`src/rtl/swu_rom_seq.sv`:
```
// -----------------------------------------------------------------------------
// swu_rom_seq
// Streams a contiguous window of a registered-read ROM onto a valid/ready
// output channel. A window is requested with start/base_addr/len while idle;
// illegal windows (empty, or running past the end of the ROM) are rejected
// with a one-cycle err pulse. Reads are throttled by the consumer so that a
// stalled word is held in the ROM's own output register rather than buffered.
//
// Ports
//   clk        : clock, all state changes on the rising edge
//   rst_n      : synchronous active-low reset
//   start      : one-cycle window request, honoured only when idle
//   base_addr  : first ROM address of the window (sampled with start)
//   len        : word count of the window, 1..DEPTH (sampled with start)
//   abort      : cancel the window in progress, back to idle next edge
//   rom_en     : ROM read enable (ROM captures rom[rom_addr] next edge)
//   rom_addr   : ROM read address
//   rom_data   : ROM registered read data
//   out_data   : streamed word (rom_data passed through)
//   out_valid  : out_data holds a word not yet accepted
//   out_ready  : consumer accepts the word this cycle
//   out_last   : current beat is the final beat of the window
//   busy       : sequencer is not idle
//   done       : one-cycle pulse after the final beat transfers
//   err        : one-cycle pulse after a rejected start
// -----------------------------------------------------------------------------
module swu_rom_seq #(
  parameter int DEPTH = 29,
  parameter int AW    = 5,
  parameter int DW    = 32
) (
  input  logic          clk,
  input  logic          rst_n,
  input  logic          start,
  input  logic [AW-1:0] base_addr,
  input  logic [AW:0]   len,
  input  logic          abort,
  output logic          rom_en,
  output logic [AW-1:0] rom_addr,
  input  logic [DW-1:0] rom_data,
  output logic [DW-1:0] out_data,
  output logic          out_valid,
  input  logic          out_ready,
  output logic          out_last,
  output logic          busy,
  output logic          done,
  output logic          err
);

  typedef enum logic [1:0] {
    IDLE,
    FETCH,
    DRAIN,
    DONE
  } state_e;

  localparam logic [AW:0]   ONE     = (AW+1)'(1);
  localparam logic [AW+1:0] DEPTH_W = (AW+2)'(DEPTH);

  state_e        state_q, state_d;
  logic [AW-1:0] base_q,  base_d;
  logic [AW:0]   len_q,   len_d;
  logic [AW:0]   issue_q, issue_d;
  logic [AW:0]   beat_q,  beat_d;
  logic          out_valid_q, out_valid_d;
  logic          err_q,       err_d;

  logic          stall;
  logic          xfer;
  logic          start_ok;
  logic [AW+1:0] win_end;
  logic [AW:0]   addr_off;

  // Window end computed two bits wider than base_addr so that an oversized
  // request cannot wrap back into the legal range.
  assign win_end  = {2'b00, base_addr} + {1'b0, len};
  assign start_ok = (len != '0) && (win_end <= DEPTH_W);

  assign stall = out_valid_q & ~out_ready;
  assign xfer  = out_valid_q & out_ready;

  assign rom_en = (state_q == FETCH) && (issue_q < len_q) && !stall;

  // Once every address of the window has been issued the issue count equals
  // len; hold the address on the last issued word instead of stepping one
  // past the window (which could point beyond the end of the ROM).
  assign addr_off = ((issue_q != '0) && (issue_q == len_q)) ? (len_q - ONE) : issue_q;
  assign rom_addr = base_q + addr_off[AW-1:0];

  assign out_data  = rom_data;
  assign out_valid = out_valid_q;
  assign out_last  = out_valid_q && (beat_q == len_q - ONE);
  assign busy      = (state_q != IDLE);
  assign done      = (state_q == DONE);
  assign err       = err_q;

  // NOTE: every signal driven here gets a default first, so no path through
  // the case statement can leave one unassigned and infer a latch.
  always_comb begin
    state_d     = state_q;
    base_d      = base_q;
    len_d       = len_q;
    issue_d     = issue_q;
    beat_d      = beat_q;
    err_d       = 1'b0;
    // A word stays valid until accepted; a new one appears one cycle after
    // each read because the ROM output is registered.
    out_valid_d = rom_en | stall;

    if (rom_en) issue_d = issue_q + ONE;
    if (xfer)   beat_d  = beat_q + ONE;

    unique case (state_q)
      IDLE: begin
        issue_d = '0;
        beat_d  = '0;
        // abort in the same cycle drops the request without an err pulse
        if (start && !abort) begin
          if (start_ok) begin
            base_d  = base_addr;
            len_d   = len;
            state_d = FETCH;
          end else begin
            err_d = 1'b1;
          end
        end
      end
      FETCH: if (rom_en && (issue_q == len_q - ONE)) state_d = DRAIN;
      DRAIN: if (xfer && (beat_q == len_q - ONE))    state_d = DONE;
      DONE:  state_d = IDLE;
      default: state_d = IDLE;
    endcase

    if (abort && (state_q != IDLE)) begin
      state_d     = IDLE;
      out_valid_d = 1'b0;
      issue_d     = '0;
      beat_d      = '0;
    end
  end

  // NOTE: sequential state uses non-blocking assignments so every register
  // samples its next value from the same pre-edge snapshot.
  always_ff @(posedge clk) begin
    if (!rst_n) begin
      state_q     <= IDLE;
      base_q      <= '0;
      len_q       <= '0;
      issue_q     <= '0;
      beat_q      <= '0;
      out_valid_q <= 1'b0;
      err_q       <= 1'b0;
    end else begin
      state_q     <= state_d;
      base_q      <= base_d;
      len_q       <= len_d;
      issue_q     <= issue_d;
      beat_q      <= beat_d;
      out_valid_q <= out_valid_d;
      err_q       <= err_d;
    end
  end

endmodule

```
`config.mk`:
```
export PLATFORM = ihp-sg13g2
export DESIGN_NAME = swu_rom_seq
export DESIGN_NICKNAME = d
export VERILOG_FILES = /design/src/rtl/swu_rom_seq.sv
export SDC_FILE = /design/constraint.sdc
export NUM_CORES = 1
export LEC_CHECK = 0
export ABC_AREA = 0
export BUFFER_PORTS_ARGS = -buffer_cell sg13g2_buf_4
export CAP_MARGIN = 40
export CORE_UTILIZATION = 47
export DETAILED_ROUTE_END_ITERATION = 10
export GPL_TIMING_DRIVEN = 1
export PLACE_DENSITY_LB_ADDON = 0.15
export SKIP_CTS_REPAIR_TIMING = 1
export SLEW_MARGIN = 20
export SYNTH_ARGS = -nofsm -noshare
export SYNTH_HDL_FRONTEND = slang
export SYNTH_SLANG_ARGS = --single-unit
```
`constraint.sdc`:
```
create_clock -name clk -period 1.5 [get_ports clk]
set_input_delay 0.075 -clock clk [delete_from_list [all_inputs] [get_ports clk]]
set_output_delay 0.075 -clock clk [all_outputs]
set_load 0.01 [all_outputs]
```
# == After elaboration in Yosys (flattened, before gate mapping) ==
# Index checks and enable logic that the tools add are counted.
# word_totals
register_bits,27
inputBits,48
output_inout_bits,43
# op_classes
n_addsub,5
magnitude_cmp,2
eq_ne,10
mux,7
bitwise_logic,5
reduce_logical,20
# ops
operator,n
$eq 6x6->1,3
$add 6x1->6 const B,2
$reduce_bool 6->1,2
$logic_and 1x1->1,9
$mux 2,4
$pmux 2 s4,1
$add 5x6->7,1
$le 7x5->1 const B,1
$lt 6x6->1,1
$ne 2x2->1 const B,3
$reduce_and 3->1,2
$sub 6x1->6 const B,1
$add 5x5->5,1
$mux 5,1
$eq 2x2->1 const B,2
$reduce_and 4->1,1
$reduce_or 3->1,1
$and 1x1->1,2
$eq 2x1->1 const B,1
$logic_not 1->1,2
$logic_not 2->1,1
$ne 2x1->1 const B,1
$not 1->1,2
$reduce_bool 2->1,1
other kinds (3),3

# == Longest topological paths before layout ==
# Gate-level depths: netlist (run 1).
# depth
ltp_word,7
mapped_depth,10

# == Least setup slack after synthesis (run 1) ==
# Ideal clock, no wire load.
# synth_timing
path_kind,reg-to-output
startpoint,register issue_q[3]
endpoint,output port rom_addr[4]
arrival_ns,1.394
required_ns,1.425
setup_slack_ns,0.031
path_stages_with_launch,11
n_path_buf,2
path_cell_list,dfrbpq_1 buf_8 xor2_1 or3_1 buf_4 or2_1 a221oi_1 o21ai_1 nand3_1 a21o_1 and4_1
# synth_via
elab_chain_len,4
# synth_lines
element,line,source
from (decl),63,"logic [AW:0] issue_q, issue_d;"
from (signal assigned),157,issue_q <= issue_d;
$eq 6x6->1 / $reduce_bool 6->1 (equally long branches),87,assign addr_off = ((issue_q != '0) && (issue_q == len_q)) ? (len_q - ONE) : issue_q;
$logic_and 1x1->1,87,
$mux 5 (*),87,
$add 5x5->5 (*),88,assign rom_addr = base_q + addr_off[AW-1:0];
to (decl),39,"output logic [AW-1:0] rom_addr,"
# Every way passes the cells marked *; elsewhere a longest branch is shown, timed or not.

# == Worst setup path in the final report (run 1) ==
# layout_timing
startpoint,register len_q[0]
endpoint,output port rom_addr[4]
# layout_via
elab_chain_len,4
# layout_lines
element,line,source
from (decl),62,"logic [AW:0] len_q, len_d;"
from (signal assigned),156,len_q <= len_d;
"parallel branches: the longest is 2 deep, another holds $sub 6x1->6",-,
$mux 5 (*),87,
$add 5x5->5 (*),88,
# Every way passes the cells marked *.

==> qor.csv, run 1 <==
metric,value,unit
clockPowerShare,20.4,%
num_tap_cells,0,
worst_ep_arrival_time,1700,ps
setup_ws,-278,ps
pre_cts_ws,-102,ps
cp-end-kind,output pin,
io_buffers,26,
drtIter0Drc,173,
regToRegEndpoint,state_q[0],
synth.most_common_cell,buf_1,
synth.ff_latch_count,27,
finalHoldViolations,0,
synth_seq_area_share,33.1,%
holdWs,25.3,ps
synthCells,302,
post-route-period-util,119,%
route.detailed.drc,0,
switching_share,17.0,%
final_util,59.5,%
rsz0062_at_grt,true,
rows,24,
num_vias,2160,
dieArea,0.0162,mm²
core_area,0.00832,mm²
initial_core_util,48.0,%
cts_made_buffers,5,
finalCriticalPeriod,1780,ps
finalSetupTns,-859,ps
crit_fanout,5,
hpwlAfterDp,6190,µm
num-nets-final,440,
antenna_left,0,
grt_usage,6.63,%
fanout_violations,0,
violations,setup timing,
reg2reg_from,len_q[1],
viasPerCell,5.52,
synth_area_leaders,"dfrbpq_1, xnor2_1, buf_1",
power.switching,0.241,mW
power.leakage,231,nW
skew,11.5,ps
wl_per_cell,19.8,µm
setup_viol,6,
maxCapViolCount,0,
critPathRequiredTime,1420,ps
dieWidth,127,µm
gp_congestion,0.477,
grt_pass1_wl,12400,µm
hold_end,err,
clock.fmax,0.562,GHz
p_int,1.18,mW
insertedDiodeCount,0,
placed_area,0.00466,mm²
drive_above_1_share,14.6,%
ir_drop,4050,µV
worstMarginPinSlew,243,ps
reg2reg_slack,-10,ps
outcome,"finished, violations left",
synth_area_leader_cell,dfrbpq_1,
worstHoldStart,rst_n,
p_seq_share,69.3,%
combinationalPowerShare,10.3,%
htree_levels,2,
routed_wl,7740,µm
worstSetupStartpointType,register,
grt_overflow_total,0,
path_class,reg2out,
grt_pass1_vias,2129,
syn_area_per_cell,13.2,µm²
synth_warnings,1,
area_growth,24.0,%
worstSkewPairLatency,200,ps
relSlewSlack,90.3,%
syn-cell-area,0.00399,mm²
dr.pass1.iters,4,
cts_tree,built,
clock_path_buffers,2,
synth_top_area_share,33.1,%
yosysUniqueCellTypes,30,
powerDensity,287,mW/mm²
slew_viol_final,0,
hp-class,in2reg,
holdPathStages,3,
path_clk_slew,60,ps
die_y,127,µm
rr_worst_depth,11,
fin_area,0.00495,mm²
grt_max_degree,9,
synth_ff_type,dfrbpq_1,
clock-sinks,27,
synth_common_cells,"buf_1, dfrbpq_1, nand2_1",
cts_root_buf,buf_4,
io_pins,91,
antenna_found_initial,0,
power by group through the flow:
| stage | logic [mW] | registers, mW | clock network, mW |
|---|---|---|---|
| 2_1_floorplan | 0.102 | 0.998 | 0 |
| 3_3_place_gp | 0.136 | 0.999 | 0 |
| 3_5_place_dp | 0.136 | 1.00 | 0 |
| 4_1_cts | 0.137 | 0.985 | 0.294 |
| 5_1_grt | 0.160 | 0.985 | 0.323 |
| 6_report | 0.146 | 0.986 | 0.290 |
cell usage in the layout (no fill, tap or decap):
master | netlist | layout
buf_1 | 40 | 66
buf_4 | 3 | 33
tiehi | 1 | 27
dfrbpq_1 | 27 | 23
xnor2_1 | 22 | 22
nand2_1 | 26 | 22
nor2_1 | 22 | 22
nand2b_1 | 20 | 20
a21oi_1 | 16 | 16
inv_1 | 14 | 15
nand3_1 | 15 | 15
o21ai_1 | 13 | 13
a221oi_1 | 9 | 9
xor2_1 | 8 | 8
and2_1 | 8 | 8
nand4_1 | 8 | 8
or2_1 | 7 | 7
nor3_1 | 8 | 6
nor2b_1 | 7 | 6
buf_2 | 0 | 5
nand2_2 | 0 | 4
a22oi_1 | 4 | 4
dfrbpq_2 | 0 | 4
buf_8 | 3 | 4
nor4_2 | 0 | 3
and4_1 | 3 | 3
mux2_1 | 3 | 3
nor3_2 | 0 | 2
or3_1 | 2 | 2
and3_1 | 2 | 2
a21o_1 | 2 | 2
nand3b_1 | 2 | 2
nor4_1 | 5 | 2
or4_1 | 1 | 1
nor2b_2 | 0 | 1
a21oi_2 | 1 | 1
area by class of cell:
class                      instances  area, µm²
inverter                          14       76.2
tie                               27        196
fill                             486       3370
multi-input combinational        214       2250
sequential                        27       1330
clock inverter                     1       5.44
timing repair buffer             103       1030
clock buffer                       5       72.6
routing by layer:
layer	global-route usage (%)	wire, µm	vias to the layer above	part of all wire, %
Metal5	0	0	-	0
Metal4	0.327	227	0	2.9
Metal3	10.1	3250	62	42
Metal2	17.0	4270	936	55
Metal1	-	-	1162	-
worst max path at each step:
stage	startpoint	end	slack [ps]	cells after the start
global route	len_q[0]	rom_addr[4]	-420	9
floorplan	issue_q[3]	rom_addr[4]	30	10
detailed placement	len_q[1]	rom_addr[4]	-100	10
global placement	len_q[1]	rom_addr[4]	-40	10
finish	len_q[0]	rom_addr[4]	-280	10
CTS	len_q[1]	rom_addr[4]	-330	10
worst max-delay path, stage by stage, from the launching register on:
cell	delay, ps
dfrbpq_2	220
xor2_1	130
or3_1	200
buf_4	100
or4_1	200
o21ai_1	90
xnor2_1	190
a21oi_1	60
nand3_1	50
and4_1	160
buf_4	90
state kept, by name, summed over array words and instances (netlist names):
register   flops
out_valid      1
err            1
issue_q        6
base_q         5
beat_q         6
state_q        2
len_q          6
per-stage QoR:
| step | instances | total power [mW] |
|---|---|---|
| after detailed placement | 374 | 1.14 |
| after CTS | 380 | 1.42 |
| after global routing | 391 | 1.47 |
| after global placement | 374 | 1.14 |
| after floorplan | 328 | 1.10 |
| final | 391 | 1.42 |
cell families (layout without fill, tap and decap cells):
| family | after synthesis | count (layout) | share of synthesized area (%) |
|---|---|---|---|
| XOR/XNOR | 30 | 30 | 10.9 |
| other | 1 | 27 | 0.182 |
| buffers and inverters | 60 | 123 | 12.0 |
| multiplexers | 3 | 3 | 1.36 |
| AND/OR/NAND/NOR | 136 | 136 | 30.4 |
| AO/OA/AOI/OAI | 45 | 45 | 12.0 |
| flip-flops | 27 | 27 | 33.1 |
Note: power is estimated with default switching activity, not from simulation.
==> run 2: changes to the inputs <==
Settings changed: CORE_ASPECT_RATIO from default to 1.1.
==> run 2 against run 1 <==
  * The run still ends with setup timing unresolved
  * Register-to-register slack worse by 30 ps
  * Die area hardly changed
  * Clock skew is 9.1 ps lower
  * Utilization decreased by 0.19 points
  * Sequential power is essentially flat
  * Power decreased by 0.87%
  * Combinational power about the same
  * Global-route usage about the same
  * Highest routed layer unchanged
==> qor.csv, run 2 (synthesized netlist as in run 1, its figures left out) <==
metric,value,unit,change
antenna_left,0,,unchanged
path_class,reg2out,,
p_seq_share,70.0,%,+0.7 points
wl_metal2,4600,µm,+7.7%
hpwlAfterDp,6600,µm,+6.6%
finalSetupTns,-793,ps,+66.5 ps
wl_per_cell,20.3,µm,+2.4%
cts_tree,built,,
crit_fanout,4,,-1
relSlewSlack,91.7,%,+1.4 points
rsz0062_at_grt,true,,
initial_core_util,48.4,%,+0.36 points
crit_chain,"xnor2_1, buf_1, buf_1, nand2_1, or4_1, o21ai_1, xnor2_1, a21oi_1, nand3_1, and4_1, buf_4",,
crit_buf_inv,3,,+1
rows,25,,+4.2%
dieArea,0.0162,mm²,about the same
grt_overflow_total,0,,unchanged
grt_usage,6.61,%,-0.023 points
cts_root_buf,buf_4,,
worstSkewPairLatency,190,ps,about the same
fillCellCount,478,,-1.6%
grt_pass1_wl,12400,µm,+0.18%
worst_ep_arrival_time,1680,ps,-20 ps
instances_no_fill,389,,-0.51%
clock.fmax,0.569,GHz,+1.2%
multi_input_area,0.00224,mm²,-0.16%
die_y,132,µm,+3.5%
finalHoldViolations,0,,unchanged
placed_area,0.00465,mm²,-0.27%
cp_slowest_cell,dfrbpq_2,,
violations,setup timing,,
final_common_cell,buf_1,,
dp_cells,372,,-0.53%
dr.pass1.iters,4,,unchanged
powerDensity,288,mW/mm²,+0.20%
path_clk_slew,50,ps,about the same
setup_viol,6,,unchanged
drtIter0Drc,144,,-17%
io_pins,91,,unchanged
fanout_violations,0,,unchanged
pre_cts_ws,-94.7,ps,+6.98 ps
power.switching,0.231,mW,-4.2%
core_area,0.00826,mm²,-0.74%
power.leakage,228,nW,-1.4%
largestRegisters,"beat_q (6), issue_q (6), len_q (6)",,
fin_total_pwr,1.41,mW,-0.87%
wl_metal3,3150,µm,-3.0%
clock-sinks,27,,unchanged
viasPerCell,5.49,,-0.65%
metal4_length,141,µm,-38%
gp_congestion,0.479,,+0.50%
seq_area,0.00134,mm²,+0.41%
num_tap_cells,0,,unchanged
layout_common_cells,"buf_1, buf_4, tiehi",,
skew,2.45,ps,-9.09 ps
grt_pass1_vias,2058,,-3.3%
num-nets-final,438,,-0.45%
setup_ws,-258,ps,+20.6 ps
outcome,"finished, violations left",,
slew_viol_final,0,,unchanged
ir_drop,7170,µV,+77%
cp-end-kind,output pin,,
insertedDiodeCount,0,,unchanged
worstSetupStartpointType,register,,
drive_above_1_share,15.7,%,+1.1 points
htree_levels,2,,unchanged
antenna_found_initial,0,,unchanged
clockPowerShare,19.9,%,-0.5 points
route.detailed.drc,0,,unchanged
area_growth,22.7,%,
critPathRequiredTime,1420,ps,about the same
clock_path_buffers,2,,unchanged
fin_area,0.00490,mm²,-1.1%
maxCapViolCount,0,,unchanged
finalCriticalPeriod,1760,ps,-20.6 ps
hp-class,in2reg,,
dieWidth,123,µm,-3.4%
cts_made_buffers,5,,unchanged
routed_wl,7890,µm,+1.9%
cp_slowest_stage_delay,230,ps,about the same
crit_family,simple AND/OR/NAND/NOR gates,,
grt_max_degree,9,,unchanged
num_vias,2135,,-1.2%
io_buffers,26,,unchanged
switching_share,16.4,%,-0.58 points
p_int,1.18,mW,-0.18%
combinationalPowerShare,10.1,%,-0.2 points
worstMarginPinSlew,209,ps,-34.9 ps
holdWs,32.8,ps,+7.50 ps
final_util,59.3,%,-0.19 points
post-route-period-util,117,%,-1.4 points
## run 2: changes by cell type in the layout (fill, tap and decap cells not counted)
cell / previous run / this run
buf_2: 5 / 10
buf_1: 66 / 62
buf_8: 4 / 1
dfrbpq_1: 23 / 20
dfrbpq_2: 4 / 7
nor3_1: 6 / 8
nor3_2: 2 / 0
nor4_1: 2 / 1
nor4_2: 3 / 4
## run 2: area by class of cell
| class | instances | share of cell area (%) |
|---|---|---|
| multi-input cells | 214 | 45.8 |
| flip-flops and latches | 27 | 27.3 |
| repair buffers | 101 | 19.8 |
| tie cells | 27 | 4.00 |
| inverters | 14 | 1.56 |
| clock buffers | 5 | 1.48 |
| clock inverters | 1 | 0.111 |
## run 2: power by group through the flow
| stage | combinational, mW | clock, mW | sequential (mW) |
|---|---|---|---|
| 2_1_floorplan | 0.102 | 0 | 0.998 |
| 3_3_place_gp | 0.135 | 0 | 0.999 |
| 3_5_place_dp | 0.137 | 0 | 0.999 |
| 4_1_cts | 0.137 | 0.293 | 0.984 |
| 5_1_grt | 0.158 | 0.317 | 0.985 |
| 6_report | 0.143 | 0.281 | 0.986 |
## run 2: path summary, 6_finish.rpt
kind                            slack [ps]       start           to  depth (start not counted)
worst max-delay path                  -260  issue_q[1]  rom_addr[4]                         11
worst min-delay path                    30       rst_n          err                          3
worst max register to register         -40    len_q[0]   state_q[0]                         10
worst min register to register         320   base_q[4]    base_q[4]                          2
## run 2: routing by layer
| metal | GRT usage, % | part of all wire (%) | vias up |
|---|---|---|---|
| Metal4 | 0.146 | 1.8 | 0 |
| Metal3 | 9.48 | 40 | 37 |
| Metal2 | 18.0 | 58 | 937 |
| Metal5 | 0 | 0 | - |
| Metal1 | - | - | 1161 |
## run 2: worst reg2reg max path, stage delays in order (launching register included)
cell and delay, ps:
dfrbpq_2 210, nor3_1 180, nand2_2 110, buf_1 90, nor3_1 110, o21ai_1 90, a221oi_1 190, buf_1 110
nand2_1 50, a21o_1 120, a221oi_1 130
==> run 3: changes to the inputs <==
Settings changed: CORE_ASPECT_RATIO 1.1 to 1.25.
==> run 3 against run 2 <==
  * The run still ends with setup timing unresolved
  * Largest power group unchanged
  * Fmax increased by 0.18%
  * Sequential share of layout area hardly changed
  * Register-to-register slack got worse by 90 ps
  * Critical endpoint unchanged
  * Power decreased by 0.17%
==> qor.csv, run 3 (synthesized netlist as in run 1, its figures left out) <==
metric,value,unit,change
fin_area,0.00490,mm²,unchanged
cts_root_buf,buf_4,,
post-route-period-util,117,%,-0.21 points
clock_path_buffers,2,,unchanged
core_area,0.00807,mm²,-2.3%
cp_slowest_cell,or3_2,,
crit_fanout,6,,+2
finalCriticalPeriod,1750,ps,-3.19 ps
drive_above_1_share,15.9,%,+0.20 points
critPathLaunch,len_q[0],,
clock-sinks,27,,unchanged
cp_slowest_stage_delay,240,ps,about the same
drtIter0Drc,197,,+37%
grt_pass1_vias,2157,,+4.8%
power.leakage,222,nW,-2.5%
slew_viol_final,0,,unchanged
hpwlAfterDp,6200,µm,-6.1%
finalHoldViolations,0,,unchanged
crit_chain,"xor2_1, or3_2, or2_1, a221oi_1, o21ai_1, nand3_1, a21o_1, and4_1, buf_4",,
gp_congestion,0.480,,+0.17%
reg2reg_from,len_q[0],,
grt_max_degree,9,,unchanged
setup.worst_path.end,rom_addr[4],,
final_common_cell,buf_1,,
skew,4.08,ps,+1.62 ps
path_class,reg2out,,
finalSetupTns,-1060,ps,-267 ps
wl_metal2,4470,µm,-2.6%
layout_common_cells,"buf_1, buf_4, tiehi",,
rr_worst_depth,11,,+1
setup_ws,-254,ps,+3.19 ps
hp-class,in2reg,,
powerDensity,287,mW/mm²,-0.17%
placed_area,0.00460,mm²,-1.1%
die_y,138,µm,+4.8%
io_pins,91,,unchanged
relSlewSlack,89.9,%,-1.8 points
rows,26,,+4.0%
cts_tree,built,,
io_buffers,26,,unchanged
critPathRequiredTime,1420,ps,about the same
cp-end-kind,output pin,,
clock.fmax,0.570,GHz,+0.18%
num_tap_cells,0,,unchanged
outcome,"finished, violations left",,
ir_drop,3650,µV,-49%
num_vias,2178,,+2.0%
reg2reg_slack,-130,ps,-90 ps
insertedDiodeCount,0,,unchanged
grt_usage,6.68,%,+0.066 points
viasPerCell,5.67,,+3.3%
grt_overflow_total,0,,unchanged
worstMarginPinSlew,253,ps,+44.8 ps
grt_pass1_wl,12600,µm,+1.2%
maxCapViolCount,0,,unchanged
worst_ep_arrival_time,1680,ps,about the same
dieWidth,117,µm,-4.4%
route.detailed.drc,0,,unchanged
violations,setup timing,,
metal4_length,204,µm,+45%
rsz0062_at_grt,true,,
wl_metal3,3100,µm,-1.8%
routed_wl,7780,µm,-1.4%
wl_per_cell,20.3,µm,-0.16%
dieArea,0.0162,mm²,+0.20%
antenna_found_initial,0,,unchanged
antenna_left,0,,unchanged
fin_total_pwr,1.41,mW,-0.17%
cts_made_buffers,5,,unchanged
worstSetupStartpointType,register,,
area_growth,22.7,%,unchanged
num-nets-final,433,,-1.1%
regToRegEndpoint,state_q[0],,
worstSkewPairLatency,200,ps,about the same
htree_levels,2,,unchanged
fanout_violations,0,,unchanged
setup_viol,8,,+2
largestRegisters,"beat_q (6), issue_q (6), len_q (6)",,
path_clk_slew,50,ps,about the same
initial_core_util,49.5,%,+1.1 points
dr.pass1.iters,4,,unchanged
-- run 3: cell types whose count changed in the layout (fill, tap and decap cells not counted), moves of 2 or more --
cell and delta:
buf_2 -4, buf_1 -3, nor3_1 -3, nor3_2 +3, buf_8 +2
-- run 3: metal layers --
| layer | vias up | part of all wire (%) | GRT usage (%) |
|---|---|---|---|
| Metal1 | 1145 | - | - |
| Metal2 | 986 | 58 | 18.0 |
| Metal3 | 47 | 40 | 9.68 |
| Metal4 | 0 | 2.6 | 0.0865 |
| Metal5 | - | 0 | 0 |
-- run 3: where the power goes --
group	internal, mW	total, mW	switching [mW]
logic	0.0743	0.146	0.0715
clock network	0.125	0.274	0.149
registers	0.982	0.987	0.00539
total	1.18	1.41	0.226
-- run 3: worst min-delay path by stage --
stage	startpoint	endpoint	slack, ps	cells past startpoint
final	rst_n	err	30	3
after global routing	rst_n	err	30	3
after CTS	rst_n	err	20	3
after detailed placement	rom_data[0]	out_data[0]	150	0
after global placement	rom_data[0]	out_data[0]	150	0
after floorplan	abort	out_valid	160	1
-- run 3: stage by stage --
step                      cells  util, %  hold WS [ps]  worst slack (ps)
after floorplan             328        -           156              31.5
after global placement      367     57.0           150             -76.0
after detailed placement    367     57.0           150             -95.8
after CTS                   373     58.0          23.3              -305
after global routing        384     60.7          26.8              -389
final                       384     60.7          31.2              -254
-- run 3: layout make-up --
| class | count | area [µm²] |
|---|---|---|
| Tie cell | 27 | 196 |
| Inverter | 14 | 76.2 |
| Fill cell | 446 | 3170 |
| Sequential cell | 27 | 1330 |
| Clock buffer | 5 | 72.6 |
| Multi-Input combinational cell | 214 | 2260 |
| Clock inverter | 1 | 5.44 |
| Timing Repair Buffer | 96 | 960 |
-- run 3: worst max-delay path, delay by kind of cell (launching register included) --
| kind | cells | cell delay (ps) |
|---|---|---|
| AO/OA/AOI/OAI | 3 | 460 |
| XOR/XNOR | 1 | 130 |
| buffers and inverters | 1 | 90 |
| flip-flops | 1 | 210 |
| AND/OR/NAND/NOR | 4 | 590 |
